**config.mk**
```make
export PLATFORM = asap7
export DESIGN_NAME = alu_seq
export DESIGN_NICKNAME = d
export VERILOG_FILES = /design/src/rtl/alu_seq_pkg.sv /design/src/rtl/alu_seq_mul.sv /design/src/rtl/alu_seq.sv
export SDC_FILE = /design/constraint.sdc
export NUM_CORES = 1
export LEC_CHECK = 0
export BUFFER_PORTS_ARGS = -buffer_cell BUFx2_ASAP7_75t_R
export CAP_MARGIN = 20
export CORE_ASPECT_RATIO = 0.9
export CORE_MARGIN = 2
export CORE_UTILIZATION = 35
export CORNER = WC
export CTS_CLUSTER_SIZE = 28
export DETAILED_ROUTE_END_ITERATION = 6
export GPL_ROUTABILITY_DRIVEN = 0
export PLACE_DENSITY_LB_ADDON = 0.12
export SYNTH_ARGS = -nofsm -noshare
export SYNTH_HDL_FRONTEND = slang
export SYNTH_SLANG_ARGS = --single-unit
```
**constraint.sdc**
```tcl
# times in ps, capacitances in fF
create_clock -name clk -period 788 [get_ports clk]
set_input_delay 78.8 -clock clk [delete_from_list [all_inputs] [get_ports clk]]
set_output_delay 78.8 -clock clk [all_outputs]
set_load 1 [all_outputs]
```
**src/rtl/alu_seq_pkg.sv**
```systemverilog
// alu_seq_pkg: shared types for the registered ALU.
//   opc_e   - 4-bit opcode encoding (12..15 reserved)
//   state_e - sequencer states
//   flags_t - status flags {err, ovf, neg, carry, zero}
//   FLAG_*  - bit positions of each flag inside flags_t
// Optional feature macro used by the design: ALU_SEQ_MUL_EN.
package alu_seq_pkg;

   typedef enum logic [3:0] {
      OPC_OR    = 4'd0,
      OPC_AND   = 4'd1,
      OPC_XOR   = 4'd2,
      OPC_NOT   = 4'd3,
      OPC_ADD   = 4'd4,
      OPC_SUB   = 4'd5,
      OPC_INCA  = 4'd6,
      OPC_INCB  = 4'd7,
      OPC_SHL   = 4'd8,
      OPC_SHR   = 4'd9,
      OPC_ASR   = 4'd10,
      OPC_MUL   = 4'd11,
      OPC_RSV12 = 4'd12,
      OPC_RSV13 = 4'd13,
      OPC_RSV14 = 4'd14,
      OPC_RSV15 = 4'd15
   } opc_e;

   typedef enum logic [0:0] {
      IDLE = 1'b0,
      MUL  = 1'b1
   } state_e;

   typedef struct packed {
      logic err;
      logic ovf;
      logic neg;
      logic carry;
      logic zero;
   } flags_t;

   localparam int unsigned FLAG_ZERO  = 0;
   localparam int unsigned FLAG_CARRY = 1;
   localparam int unsigned FLAG_NEG   = 2;
   localparam int unsigned FLAG_OVF   = 3;
   localparam int unsigned FLAG_ERR   = 4;

endpackage

```
**src/rtl/alu_seq_mul.sv**
```systemverilog
// alu_seq_mul: iterative shift-add unsigned multiplier.
//   clk, rst_n (sync, active-low) - clock and reset
//   start                        - load operands a/b and begin
//   a, b                         - WIDTH-bit unsigned operands
//   done                         - product valid (held until next start)
//   product                      - 2*WIDTH-bit product
// Only compiled into alu_seq when ALU_SEQ_MUL_EN is defined.
module alu_seq_mul
   import alu_seq_pkg::*;
#(
   parameter int WIDTH = 8
) (
   input  logic               clk,
   input  logic               rst_n,
   input  logic               start,
   input  logic [WIDTH-1:0]   a,
   input  logic [WIDTH-1:0]   b,
   output logic               done,
   output logic [2*WIDTH-1:0] product
);

   localparam int CW = $clog2(WIDTH) + 1;

   logic [2*WIDTH-1:0] r_acc;
   logic [2*WIDTH-1:0] r_mcand;
   logic [WIDTH-1:0]   r_mplier;
   logic [CW-1:0]      r_cnt;
   logic               r_loaded;

   // Bit 0 of b is folded into the load so WIDTH-1 further edges finish the product.
   always_ff @(posedge clk) begin
      if (!rst_n) begin
         r_acc    <= '0;
         r_mcand  <= '0;
         r_mplier <= '0;
         r_cnt    <= '0;
         r_loaded <= 1'b0;
      end else if (start) begin
         r_acc    <= b[0] ? {{WIDTH{1'b0}}, a} : '0;
         r_mcand  <= {{(WIDTH-1){1'b0}}, a, 1'b0};
         r_mplier <= {1'b0, b[WIDTH-1:1]};
         r_cnt    <= CW'(WIDTH - 1);
         r_loaded <= 1'b1;
      end else if (r_cnt != '0) begin
         if (r_mplier[0]) begin
            r_acc <= r_acc + r_mcand;
         end
         r_mcand  <= r_mcand << 1;
         r_mplier <= r_mplier >> 1;
         r_cnt    <= r_cnt - CW'(1);
      end
   end

   assign done    = r_loaded && (r_cnt == '0);
   assign product = r_acc;

endmodule

```
**src/rtl/alu_seq.sv**
```systemverilog
// alu_seq: registered ALU with valid/ready handshakes on both sides.
//   clk, rst_n (sync, active-low)
//   in_valid/in_ready, opc[3:0], a, b - request side
//   out_valid/out_ready, s, flags[4:0] - result side, flags = {err, ovf, neg, carry, zero}
//   busy                              - multi-cycle multiply in progress
// Define ALU_SEQ_MUL_EN to enable the iterative multiplier (opcode 11); otherwise
// opcode 11 behaves as a reserved opcode and busy is tied low.
module alu_seq
   import alu_seq_pkg::*;
#(
   parameter int WIDTH = 8,
   parameter int SHW   = $clog2(WIDTH)
) (
   input  logic             clk,
   input  logic             rst_n,
   input  logic             in_valid,
   output logic             in_ready,
   input  logic [3:0]       opc,
   input  logic [WIDTH-1:0] a,
   input  logic [WIDTH-1:0] b,
   output logic             out_valid,
   input  logic             out_ready,
   output logic [WIDTH-1:0] s,
   output logic [4:0]       flags,
   output logic             busy
);

   state_e           r_state, w_state_d;
   logic [WIDTH-1:0] r_s, w_s_d;
   flags_t           r_flags, w_flags_d;
   logic             r_out_valid, w_out_valid_d;

   opc_e             w_opc;
   logic             w_accept;
   logic             w_is_mul;
   logic [WIDTH-1:0] w_res;
   flags_t           w_res_flags;
   logic [WIDTH:0]   w_sum;
   logic [WIDTH:0]   w_shl;
   logic [WIDTH:0]   w_shr;
   logic [WIDTH:0]   w_asr;
   logic [SHW-1:0]   w_sh;

   assign w_opc    = opc_e'(opc);
   assign in_ready = rst_n && (r_state == IDLE) && (!r_out_valid || out_ready);
   assign w_accept = in_valid && in_ready;

   // Shifts run one bit wider than the operand so the last bit shifted out lands
   // in the extra bit (and that bit stays 0 for a shift amount of 0).
   always_comb begin
      w_sh        = b[SHW-1:0];
      w_shl       = {1'b0, a} << w_sh;
      w_shr       = {a, 1'b0} >> w_sh;
      w_asr       = $signed({a, 1'b0}) >>> w_sh;
      w_sum       = '0;
      w_res       = '0;
      w_res_flags = '0;
      case (w_opc)
         OPC_OR:  w_res = a | b;
         OPC_AND: w_res = a & b;
         OPC_XOR: w_res = a ^ b;
         OPC_NOT: w_res = ~a;
         OPC_ADD: begin
            w_sum             = {1'b0, a} + {1'b0, b};
            w_res             = w_sum[WIDTH-1:0];
            w_res_flags.carry = w_sum[WIDTH];
            w_res_flags.ovf   = (a[WIDTH-1] == b[WIDTH-1]) && (w_res[WIDTH-1] != a[WIDTH-1]);
         end
         OPC_SUB: begin
            w_sum             = {1'b0, a} - {1'b0, b};
            w_res             = w_sum[WIDTH-1:0];
            w_res_flags.carry = w_sum[WIDTH];
            w_res_flags.ovf   = (a[WIDTH-1] != b[WIDTH-1]) && (w_res[WIDTH-1] != a[WIDTH-1]);
         end
         OPC_INCA: begin
            w_sum             = {1'b0, a} + (WIDTH+1)'(1);
            w_res             = w_sum[WIDTH-1:0];
            w_res_flags.carry = w_sum[WIDTH];
            w_res_flags.ovf   = !a[WIDTH-1] && w_res[WIDTH-1];
         end
         OPC_INCB: begin
            w_sum             = {1'b0, b} + (WIDTH+1)'(1);
            w_res             = w_sum[WIDTH-1:0];
            w_res_flags.carry = w_sum[WIDTH];
            w_res_flags.ovf   = !b[WIDTH-1] && w_res[WIDTH-1];
         end
         OPC_SHL: begin
            w_res             = w_shl[WIDTH-1:0];
            w_res_flags.carry = w_shl[WIDTH];
         end
         OPC_SHR: begin
            w_res             = w_shr[WIDTH:1];
            w_res_flags.carry = w_shr[0];
         end
         OPC_ASR: begin
            w_res             = w_asr[WIDTH:1];
            w_res_flags.carry = w_asr[0];
         end
         // MUL is produced by the multiplier; here it falls into the reserved path.
         default: w_res_flags.err = 1'b1;
      endcase
      if (!w_res_flags.err) begin
         w_res_flags.zero = (w_res == '0);
         w_res_flags.neg  = w_res[WIDTH-1];
      end
   end

`ifdef ALU_SEQ_MUL_EN
   logic               w_mul_start;
   logic               w_mul_done;
   logic [2*WIDTH-1:0] w_prod;
   logic [WIDTH-1:0]   w_mul_s;
   flags_t             w_mul_flags;

   assign w_is_mul    = (w_opc == OPC_MUL);
   assign w_mul_start = w_accept && w_is_mul;
   assign busy        = (r_state == MUL);

   alu_seq_mul #(
      .WIDTH(WIDTH)
   ) u_mul (
      .clk    (clk),
      .rst_n  (rst_n),
      .start  (w_mul_start),
      .a      (a),
      .b      (b),
      .done   (w_mul_done),
      .product(w_prod)
   );

   always_comb begin
      w_mul_flags       = '0;
      w_mul_s           = w_prod[WIDTH-1:0];
      w_mul_flags.carry = |w_prod[2*WIDTH-1:WIDTH];
      w_mul_flags.zero  = (w_mul_s == '0);
      w_mul_flags.neg   = w_mul_s[WIDTH-1];
   end
`else
   assign w_is_mul = 1'b0;
   assign busy     = 1'b0;
`endif

   always_comb begin
      w_state_d     = r_state;
      w_s_d         = r_s;
      w_flags_d     = r_flags;
      w_out_valid_d = r_out_valid && !out_ready;
      case (r_state)
         IDLE: begin
            if (w_accept) begin
               if (w_is_mul) begin
                  w_state_d = MUL;
               end else begin
                  w_s_d         = w_res;
                  w_flags_d     = w_res_flags;
                  w_out_valid_d = 1'b1;
               end
            end
         end
         MUL: begin
`ifdef ALU_SEQ_MUL_EN
            // Finished product waits here if the previous result is still unconsumed.
            if (w_mul_done && (!r_out_valid || out_ready)) begin
               w_s_d         = w_mul_s;
               w_flags_d     = w_mul_flags;
               w_out_valid_d = 1'b1;
               w_state_d     = IDLE;
            end
`else
            w_state_d = IDLE;
`endif
         end
         default: w_state_d = IDLE;
      endcase
   end

   always_ff @(posedge clk) begin
      if (!rst_n) begin
         r_state     <= IDLE;
         r_s         <= '0;
         r_flags     <= '0;
         r_out_valid <= 1'b0;
      end else begin
         r_state     <= w_state_d;
         r_s         <= w_s_d;
         r_flags     <= w_flags_d;
         r_out_valid <= w_out_valid_d;
      end
   end

   assign s         = r_s;
   assign flags     = r_flags;
   assign out_valid = r_out_valid;

endmodule

```
==> results of run 1 <==
==> cell families after synthesis <==
kind of cell	after synthesis	synth area share [%]
and+or+nand+nor	145	30.5
AOI/OAI and AO/OA	129	35.3
adders and majority gates	12	4.04
other	1	0.0984
DFF	13	8.53
xor gates and xnor gates	29	10.5
buffers and inverters	72	11.0
==> layout by cell type (no fill, tap or decap), drive strengths merged <==
cell | synthesis | routed
AND2 | 27 | 27
AND3 | 19 | 19
AND4 | 12 | 12
AND5 | 2 | 2
AO21 | 29 | 29
AO211 | 2 | 2
AO22 | 7 | 7
AO221 | 8 | 8
AO31 | 1 | 1
AO32 | 4 | 4
AO33 | 1 | 1
AOI21 | 8 | 8
AOI211 | 3 | 3
AOI22 | 6 | 6
AOI221 | 3 | 3
BUF | 31 | 44
DFFHQN | 13 | 13
FA | 3 | 3
INV | 41 | 41
MAJ | 9 | 9
NAND2 | 24 | 24
NAND3 | 2 | 2
NOR2 | 18 | 18
NOR3 | 1 | 1
OA21 | 9 | 9
OA211 | 23 | 23
OA22 | 5 | 5
OA222 | 1 | 1
OA33 | 1 | 1
OAI21 | 16 | 16
OAI22 | 2 | 2
OR2 | 8 | 8
OR3 | 20 | 20
OR4 | 12 | 12
TIELO | 1 | 1
XNOR2 | 24 | 24
XOR2 | 5 | 5
==> power breakdown <==
group	internal, uW	switching, uW	leakage (uW)
clock	6.31	4.85	0.00589
combinational	22.4	25.0	0.468
sequential	17.1	0.530	0.0352
==> through the flow <==
stage	setup WS (ps)	utilization, %
after detailed placement	127	38.6
after CTS	208	38.9
after global placement	132	38.6
final	198	38.9
after global routing	183	38.9
after floorplan	181	-
==> path summary, 6_finish.rpt <==
check,slack [ps],depth (start not counted),to,start
min,45,2,out_valid$_SDFF_PN0_,rst_n
min reg2reg,94,2,s[4]$_SDFFE_PN0P_,s[4]$_SDFFE_PN0P_
max,198,10,flags[0]$_SDFFE_PN0P_,b[0]
max reg2reg,334,8,flags[0]$_SDFFE_PN0P_,out_valid$_SDFF_PN0_
==> per-layer routing <==
metal	GRT usage (%)	share of wire (%)
M3	12.6	46
M5	1.68	3.5
M7	0	0
M2	15.4	41
M4	1.47	9.4
M6	0	0
==> registers in the layout (all words and copies together) (netlist names) <==
name and cells:
flags 4, out_valid 1, s 8
==> cell type report <==
class                      count  area [um^2]  share of cell area [%]
inverter                      41         1.91                    4.06
tap                           76         2.22                    4.72
clock buffer                   4        0.379                   0.807
multi-input combinational    315         35.7                    76.0
tie                            1       0.0437                  0.0931
sequential                    13         3.79                    8.07
timing repair buffer          40         2.92                    6.21
==> flow_summary.yaml, run 1 <==
outcome:
  outcome: "finished clean"
worst_setup_path:
  cpMaxStageDelayCell: "BUFx2"
  crit_path_max_incr_delay_ps: 116
  path_max_fanout: 36
  crit_type: "input port to register"
  required_ps: 840
  end_kind: "register"
  worst-path-buf-inv: 3
  arrival_ps: 641
  path_delay_family: "buffers and inverters"
  critPathLaunchType: "input port"
  path_cells: "BUFx2, BUFx2, INVx2, OA211x2, AND3x1, OR4x1, AO21x1, OR4x1, AOI221x1, AO31x2"
power:
  leakage_uw: 0.509
  ir_worst_vdd_mv: 0.369
  p_total_uw: 76.7
  power_density_nw_per_um2: 1630
sta:
  rsz0062_at_grt: "false"
  max_freq_ghz: 1.70
  holdWs_ps: 45.4
  slew_headroom_pct: 31.6
  period_share_pct: 74.8
  finalClockSkew_ps: 1.88
  timing.setup.tns_ps: 0
  tightest_slew_ps: 219
  hold_violations: 0
  maxSlewViolCount: 0
  timing.final.crit_period_ps: 590
  setup-violations-final: 0
cts:
  cts_hold_buf: 0
  cts_sinks: 13
  cts_tree: "built"
  clockRootBuffer: "BUFx4"
  h-tree-depth: 1
  clock_latency_ps: 69
  numCtsBuffers: 3
  cts_resized: 0
  post-cts-setup-buffer-count: 0
  clk_pin_slew_ps: 25
  cts_buffer_depth: 2
logic_synthesis:
  synth_top_area_share_pct: 8.53
  syn_inst: 401
  synthArstFlopShare_pct: 0
  synthTopCellsByArea: "DFFHQNx1 8.5%, XNOR2x2 7.9%, OA211x2 6.0%"
  yosysMostFrequentCell: "INVx1"
  synth_common_cells: "34 x INVx1, 28 x AO21x1, 24 x AND2x2, 24 x NAND2x1, 23 x OA211x2"
  yosysTopAreaCell: "DFFHQNx1"
  syn_area_um2: 44.4
  synth-seq-area-share_pct: 8.53
  synth_seq_cells: 13
  synth_ff_type: "DFFHQNx1"
  syn_nets: 428
  syn_avg_cell_area_um2: 0.111
  synth-warning-count: 1
  ys_types: 47
placed_design:
  io_buffers: 38
  hpwl_um: 1010
  dpl.cell_count: 486
  post_dp_cell_area_um2: 46.6
die:
  die_y_um: 14.7
  dieArea_um2: 233
  core_area_um2: 121
  rows: 38
  fp.dieW_um: 15.9
  boundaryPins: 40
  start_util_pct: 36.8
finish:
  layout.nets: 442
  finalNonFillerCells: 490
  area_growth_pct: 5.74
  n_antenna_cell: 0
  fillers: 663
  layout-drive-gt1-share_pct: 40.6
  stdcell_area_um2: 47.0
detailed_routing:
  route.detailed.drc: 0
  wl_m3_um: 585
  drt-pass1-iter-count: 4
  wl_m2_um: 513
  wl_m4_um: 119
  dr.first_iter.drc_count: 111
  avgViaCountPerCell: 7.92
  drt_wl_total_um: 1260
  ant_nets: 0
  wire_per_inst_um: 2.58
  via_count: 3881
global_route:
  track_usage_pct: 6.45
  grt_max_degree: 37
  grt_first_pass_wirelength_um: 1940
  grt_pass1_vias: 3473
  grt_remaining_overflow: 0
job:
  cap_violations: 0
hold_path:
  min_path_type: "input port to register"
Power figures use the tool's default switching activity.
==> run 2: changes to the inputs <==
==> constraint.sdc (replaced) <==
# times in ps, capacitances in fF
create_clock -name clk -period 580 [get_ports clk]
set_input_delay 58 -clock clk [delete_from_list [all_inputs] [get_ports clk]]
set_output_delay 58 -clock clk [all_outputs]
set_load 1 [all_outputs]
==> run 2 against run 1 <==
Final cell count up 6.7%. Non-clock buffer count up 33. Global-route usage up 0.050 points. Register-to-register slack worse by 150 ps. Critical path depth up 2. Die area unchanged. Critical path type unchanged. Critical endpoint unchanged. Largest cell class unchanged. Largest power group unchanged.
==> flow_summary.yaml, run 2 (same netlist as run 1, synthesis figures left out) <==
outcome:
  outcome: "finished clean"
power:
  ir_worst_vdd_mv: 0.549
  power_density_nw_per_um2: 2250
  leakage_uw: 0.554
sta:
  period_share_pct: 85.9
  setup-violations-final: 0
  tightest_slew_ps: 116
  max_freq_ghz: 2.01
  finalClockSkew_ps: 2.96
  holdWs_ps: 24.2
  slew_headroom_pct: 63.6
  maxSlewViolCount: 0
  timing.final.crit_period_ps: 498
  timing.setup.tns_ps: 0
  postLayoutSetupSlackWorst_ps: 81.9
  hold_violations: 0
  rsz0062_at_grt: "false"
global_route:
  track_usage_pct: 6.50
  grt_pass1_vias: 3562
  grt_remaining_overflow: 0
  grt_first_pass_wirelength_um: 1960
  grt_max_degree: 24
worst_setup_path:
  critPathLaunchType: "input port"
  cpMaxStageDelayCell: "XNOR2x2"
  arrival_ps: 550
  required_ps: 632
  worst-path-buf-inv: 2
  path_delay_family: "compound AO/OA/AOI/OAI gates"
  r2r_setup_slack_ps: 186
  crit_type: "input port to register"
  path_max_fanout: 3
  worstReg2RegStart: "out_valid$_SDFF_PN0_"
  worstReg2RegEnd: "flags[0]$_SDFFE_PN0P_"
  rr_worst_depth: 8
  crit_path_max_incr_delay_ps: 71
  path_cells: "BUFx2, AND2x4, FAx1, INVx1, FAx1, XNOR2x2, AO221x1, AOI221x1, OA211x2, AND4x1, AND4x1, AO31x2"
  end_kind: "register"
die:
  start_util_pct: 36.8
  boundaryPins: 40
  die_y_um: 14.7
  dieArea_um2: 233
  core_area_um2: 121
  rows: 38
  fp.dieW_um: 15.9
finish:
  layout.nets: 475
  area_growth_pct: 12.0
  n_antenna_cell: 0
  layout_common_cells: "68 x BUFx2, 34 x INVx1, 28 x AO21x1, 24 x AND2x2, 24 x NAND2x1"
  largest_register_ffs: 8
  final_common_cell: "BUFx2"
  layout-drive-gt1-share_pct: 45.0
cts:
  clock_latency_ps: 70
  cts_resized: 0
  cts_hold_buf: 0
  numCtsBuffers: 3
  clockRootBuffer: "BUFx4"
  cts_tree: "built"
  cts_sinks: 13
  h-tree-depth: 1
  cts_buffer_depth: 2
  clk_pin_slew_ps: 27
  post-cts-setup-buffer-count: 0
detailed_routing:
  wl_m2_um: 495
  route.detailed.drc: 0
  drt-pass1-iter-count: 4
  dr.first_iter.drc_count: 197
  wire_per_inst_um: 2.44
  wl_m4_um: 140
  drt_wl_total_um: 1280
  via_count: 3946
  avgViaCountPerCell: 7.54
  ant_nets: 0
  wl_m3_um: 600
placed_design:
  preCtsSetupSlack_ps: -0.389
  hpwl_um: 1070
  io_buffers: 38
hold_path:
  hold-path-endpoint: "out_valid$_SDFF_PN0_"
  worstHoldPathCells: 2
  min_path_type: "input port to register"
  hp-start: "rst_n"
job:
  cap_violations: 0
run 2: final cells by class:
class                   instances  area [um^2]
flip-flops and latches         13         3.79
repair buffers                 73         5.57
multi-input cells             315         35.7
tie cells                       1       0.0437
inverters                      41         1.91
clock buffers                   4        0.510
well taps                      76         2.22
fillers                       646         71.0
run 2: routing by layer:
metal / part of all wire [%] / global-route usage (%) / up-vias
M4: 11 / 1.08 / 27
M6: 0 / 0 / 0
M1: - / - / 1533
M3: 47 / 13.0 / 267
M5: 3.1 / 1.54 / 0
M7: 0 / 0 / -
M2: 39 / 15.8 / 2119
run 2: worst max path at each step:
stage / startpoint / endpoint / cells after the start
floorplan: b[0] / flags[0]$_SDFFE_PN0P_ / 13
CTS: a[0] / flags[0]$_SDFFE_PN0P_ / 12
global route: a[0] / flags[0]$_SDFFE_PN0P_ / 13
detailed placement: a[0] / flags[0]$_SDFFE_PN0P_ / 12
global placement: b[0] / flags[0]$_SDFFE_PN0P_ / 11
finish: a[0] / flags[0]$_SDFFE_PN0P_ / 12
run 2: report_power, final:
part	internal (uW)	total, uW	switching [uW]	leakage (uW)
clock network	12.9	19.7	6.79	0.00919
registers	23.2	23.9	0.707	0.0352
logic	33.1	68.2	34.6	0.509
run 2: per-stage QoR:
step	total power (uW)	std cells	instance area (um^2)	utilization, %
after floorplan	80.0	401	44.5	-
after global placement	92.9	519	49.3	40.8
after detailed placement	92.8	519	49.3	40.8
after CTS	112	523	49.8	41.2
after global routing	116	523	49.8	41.2
final	112	523	49.8	41.2
==> run 3: changes to the inputs <==
--- a/config.mk
+++ b/config.mk
@@ -5,6 +5,7 @@
 export SDC_FILE = /design/constraint.sdc
 export NUM_CORES = 1
 export LEC_CHECK = 0
+export ABC_AREA = 1
 export BUFFER_PORTS_ARGS = -buffer_cell BUFx2_ASAP7_75t_R
 export CAP_MARGIN = 20
 export CORE_ASPECT_RATIO = 0.9
==> constraint.sdc (replaced) <==
# times in ps, capacitances in fF
create_clock -name clk -period 480 [get_ports clk]
set_input_delay 48 -clock clk [delete_from_list [all_inputs] [get_ports clk]]
set_output_delay 48 -clock clk [all_outputs]
set_load 1 [all_outputs]
==> run 3 against run 2 <==
Routed wire length rose by 5.7%. Clock power shrank 6%. Count of clock-buffer cells in the layout unchanged. Sequential share of layout area decreased by 1.4 points. Combinational power grew 31%. Final area increased by 22%. Highest routed layer unchanged.
==> flow_summary.yaml, run 3 <==
outcome:
  outcome: "finished clean"
worst_setup_path:
  critPathLaunchType: "input port"
  crit_path_max_incr_delay_ps: 76
  crit_type: "input port to register"
  arrival_ps: 522
  cpMaxStageDelayCell: "FAx1"
  r2r_setup_slack_ps: 94
  required_ps: 544
  end_kind: "register"
  path_cells: "BUFx2, NAND2x2, INVx3, FAx1, INVx1, FAx1, INVx1, AND3x1, AOI21x1, OAI21x1, NOR2x1, NAND2x1, NOR2x1, NAND2x1, NOR3x1, NAND3x1, AOI21x1"
  path_max_fanout: 2
logic_synthesis:
  ys_types: 35
  synth_simple_gate_area_share_pct: 50.3
  synthArstFlopShare_pct: 0
  synth-compound-area-share_pct: 27.8
  synth_ff_type: "DFFHQNx1"
  synth_top_area_share_pct: 15.4
  synth_common_cells: "89 x NAND2x1, 64 x NOR2x1, 50 x INVx1"
  syn_inst: 493
  syn_nets: 520
  synth_xor_area_share_pct: 1.58
  yosysMostFrequentCell: "NAND2x1"
  synth-seq-area-share_pct: 7.49
  synth_comb_area_leader: "simple AND/OR/NAND/NOR gates"
  synth-warning-count: 1
  syn_avg_cell_area_um2: 0.103
  synth_seq_cells: 13
  synthTopCellsByArea: "NAND2x1 15%, NOR2x1 11%, AOI21x1 9.4%"
  syn_area_um2: 50.6
  synthAdderAreaFrac_pct: 2.25
  yosysTopAreaCell: "NAND2x1"
finish:
  layout_common_cells: "107 x BUFx2, 88 x NAND2x1, 64 x NOR2x1, 49 x INVx1, 41 x AOI21x1"
  fillers: 834
  area_growth_pct: 19.6
  n_antenna_cell: 0
  layout.nets: 623
  final_common_cell: "BUFx2"
  largest_register_ffs: 8
  layout-drive-gt1-share_pct: 34.6
  fin_util_pct: 43.5
detailed_routing:
  via_count: 4355
  wl_m3_um: 639
  wl_m4_um: 84
  drt-pass1-iter-count: 3
  drt_wl_total_um: 1350
  wire_per_inst_um: 1.99
  wl_m2_um: 602
  route.detailed.drc: 0
  dr.first_iter.drc_count: 117
  avgViaCountPerCell: 6.43
  ant_nets: 0
power:
  power_density_nw_per_um2: 2260
  seq_power_share_pct: 21.2
  ir_worst_vdd_mv: 0.543
  power.share.clock_pct: 13.6
  swShare_pct: 44.9
  leakage_uw: 0.673
  p_total_uw: 137
  combPwrFrac_pct: 65.3
  internal-power_uw: 74.6
  power_switching_uw: 61.3
global_route:
  use_m3_pct: 12.5
  grt.busiest_layer: "M2"
  grt_first_pass_wirelength_um: 2120
  grt_pass1_vias: 4023
  m4_usage_pct: 1.24
  grt_remaining_overflow: 0
  grt_max_degree: 18
  track_usage_pct: 6.25
  gr-usage-m2_pct: 15.4
sta:
  period_share_pct: 95.2
  finalClockSkew_ps: 1.82
  maxSlewViolCount: 0
  timing.final.crit_period_ps: 457
  setup-violations-final: 0
  max_freq_ghz: 2.19
  hold_violations: 0
  tightest_slew_ps: 105
  slew_headroom_pct: 67.1
die:
  core_area_um2: 139
  start_util_pct: 36.3
  boundaryPins: 40
  dieArea_um2: 257
  rows: 41
  die_y_um: 15.4
  fp.dieW_um: 16.7
hold_path:
  min_path_type: "input port to register"
cts:
  clock_latency_ps: 69
  h-tree-depth: 1
  cts_buffer_depth: 2
  cts_tree: "built"
  clockRootBuffer: "BUFx4"
  cts_sinks: 13
  clk_pin_slew_ps: 26
  numCtsBuffers: 3
job:
  cap_violations: 0
placed_design:
  io_buffers: 38
  hpwl_um: 1190
==> run 3: cell types whose count changed after synthesis, sizes merged, moves of 11 or more <==
cell   change
NOR3      +14
NAND2     +74
OA211     -22
NOR2      +55
OR3       -11
XNOR2     -20
OAI21     +12
NAND3     +17
INV       +26
OR4       -12
AOI21     +33
==> run 3: area by class of cell <==
class	instances	area, um^2	share of cell area (%)
multi-input cells	390	41.5	68.6
clock buffers	4	0.379	0.626
flip-flops and latches	13	3.79	6.26
repair buffers	120	9.13	15.1
inverters	67	3.28	5.42
tie cells	1	0.0437	0.0723
well taps	82	2.39	3.95
==> run 3: path summary, 6_finish.rpt <==
path / from / depth (start not counted) / end
worst max register to register: out_valid$_SDFF_PN0_ / 7 / flags[1]$_SDFFE_PN0P_
worst min-delay path: in_valid / 2 / out_valid$_SDFF_PN0_
worst min register to register: s[1]$_SDFFE_PN0P_ / 2 / s[1]$_SDFFE_PN0P_
worst max-delay path: b[0] / 17 / flags[0]$_SDFFE_PN0P_
==> run 3: routing by layer <==
metal | part of all wire, % | vias to the layer above
M6 | 0 | 0
M1 | - | 1789
M3 | 47 | 164
M2 | 45 | 2386
M5 | 1.6 | 0
M4 | 6.2 | 16
M7 | 0 | -
==> run 3: power by group through the flow <==
| stage | sequential, uW | clock [uW] | combinational [uW] |
|---|---|---|---|
| after CTS | 28.9 | 18.5 | 89.5 |
| after detailed placement | 29.7 | 0 | 89.3 |
| after global routing | 29.0 | 19.2 | 94.0 |
| after floorplan | 29.6 | 0 | 66.2 |
| final | 28.9 | 18.5 | 89.1 |
| after global placement | 29.7 | 0 | 89.1 |
==> run 3: cell families after synthesis <==
group                      count (synthesis)
AOI/OAI and AO/OA                        128
xor gates and xnor gates                   5
adders and majority gates                  7
buffers and inverters                     89
DFF                                       13
other                                      1
and+or+nand+nor                          250
==> run 3: critical path, delay by kind of cell <==
kind,cells,cell delay (ps)
simple gates,8,214
fa+ha+maj,2,114
compound gates,3,50
buf+inv,4,93
==> run 3: timing repair <==
action,4_1_cts,5_1_grt
setup buffers,0,1
resized for setup,0,0
endpoints found under the hold margin,0,0
hold buffers,0,0
endpoints found under the setup margin,0,1
==> run 3: stage by stage <==
stage	setup slack (ps)	setup TNS (ps)	hold WS [ps]	instance area (um^2)	std cells
after global placement	-54.7	-220	94.3	60.1	672
final	22.9	0	18.5	60.5	677
after CTS	6.98	0	17.1	60.5	676
after global routing	-1.99	-1.99	17.8	60.5	677
after floorplan	-38.0	-38.0	53.0	50.7	493
after detailed placement	-67.3	-293	94.8	60.1	672
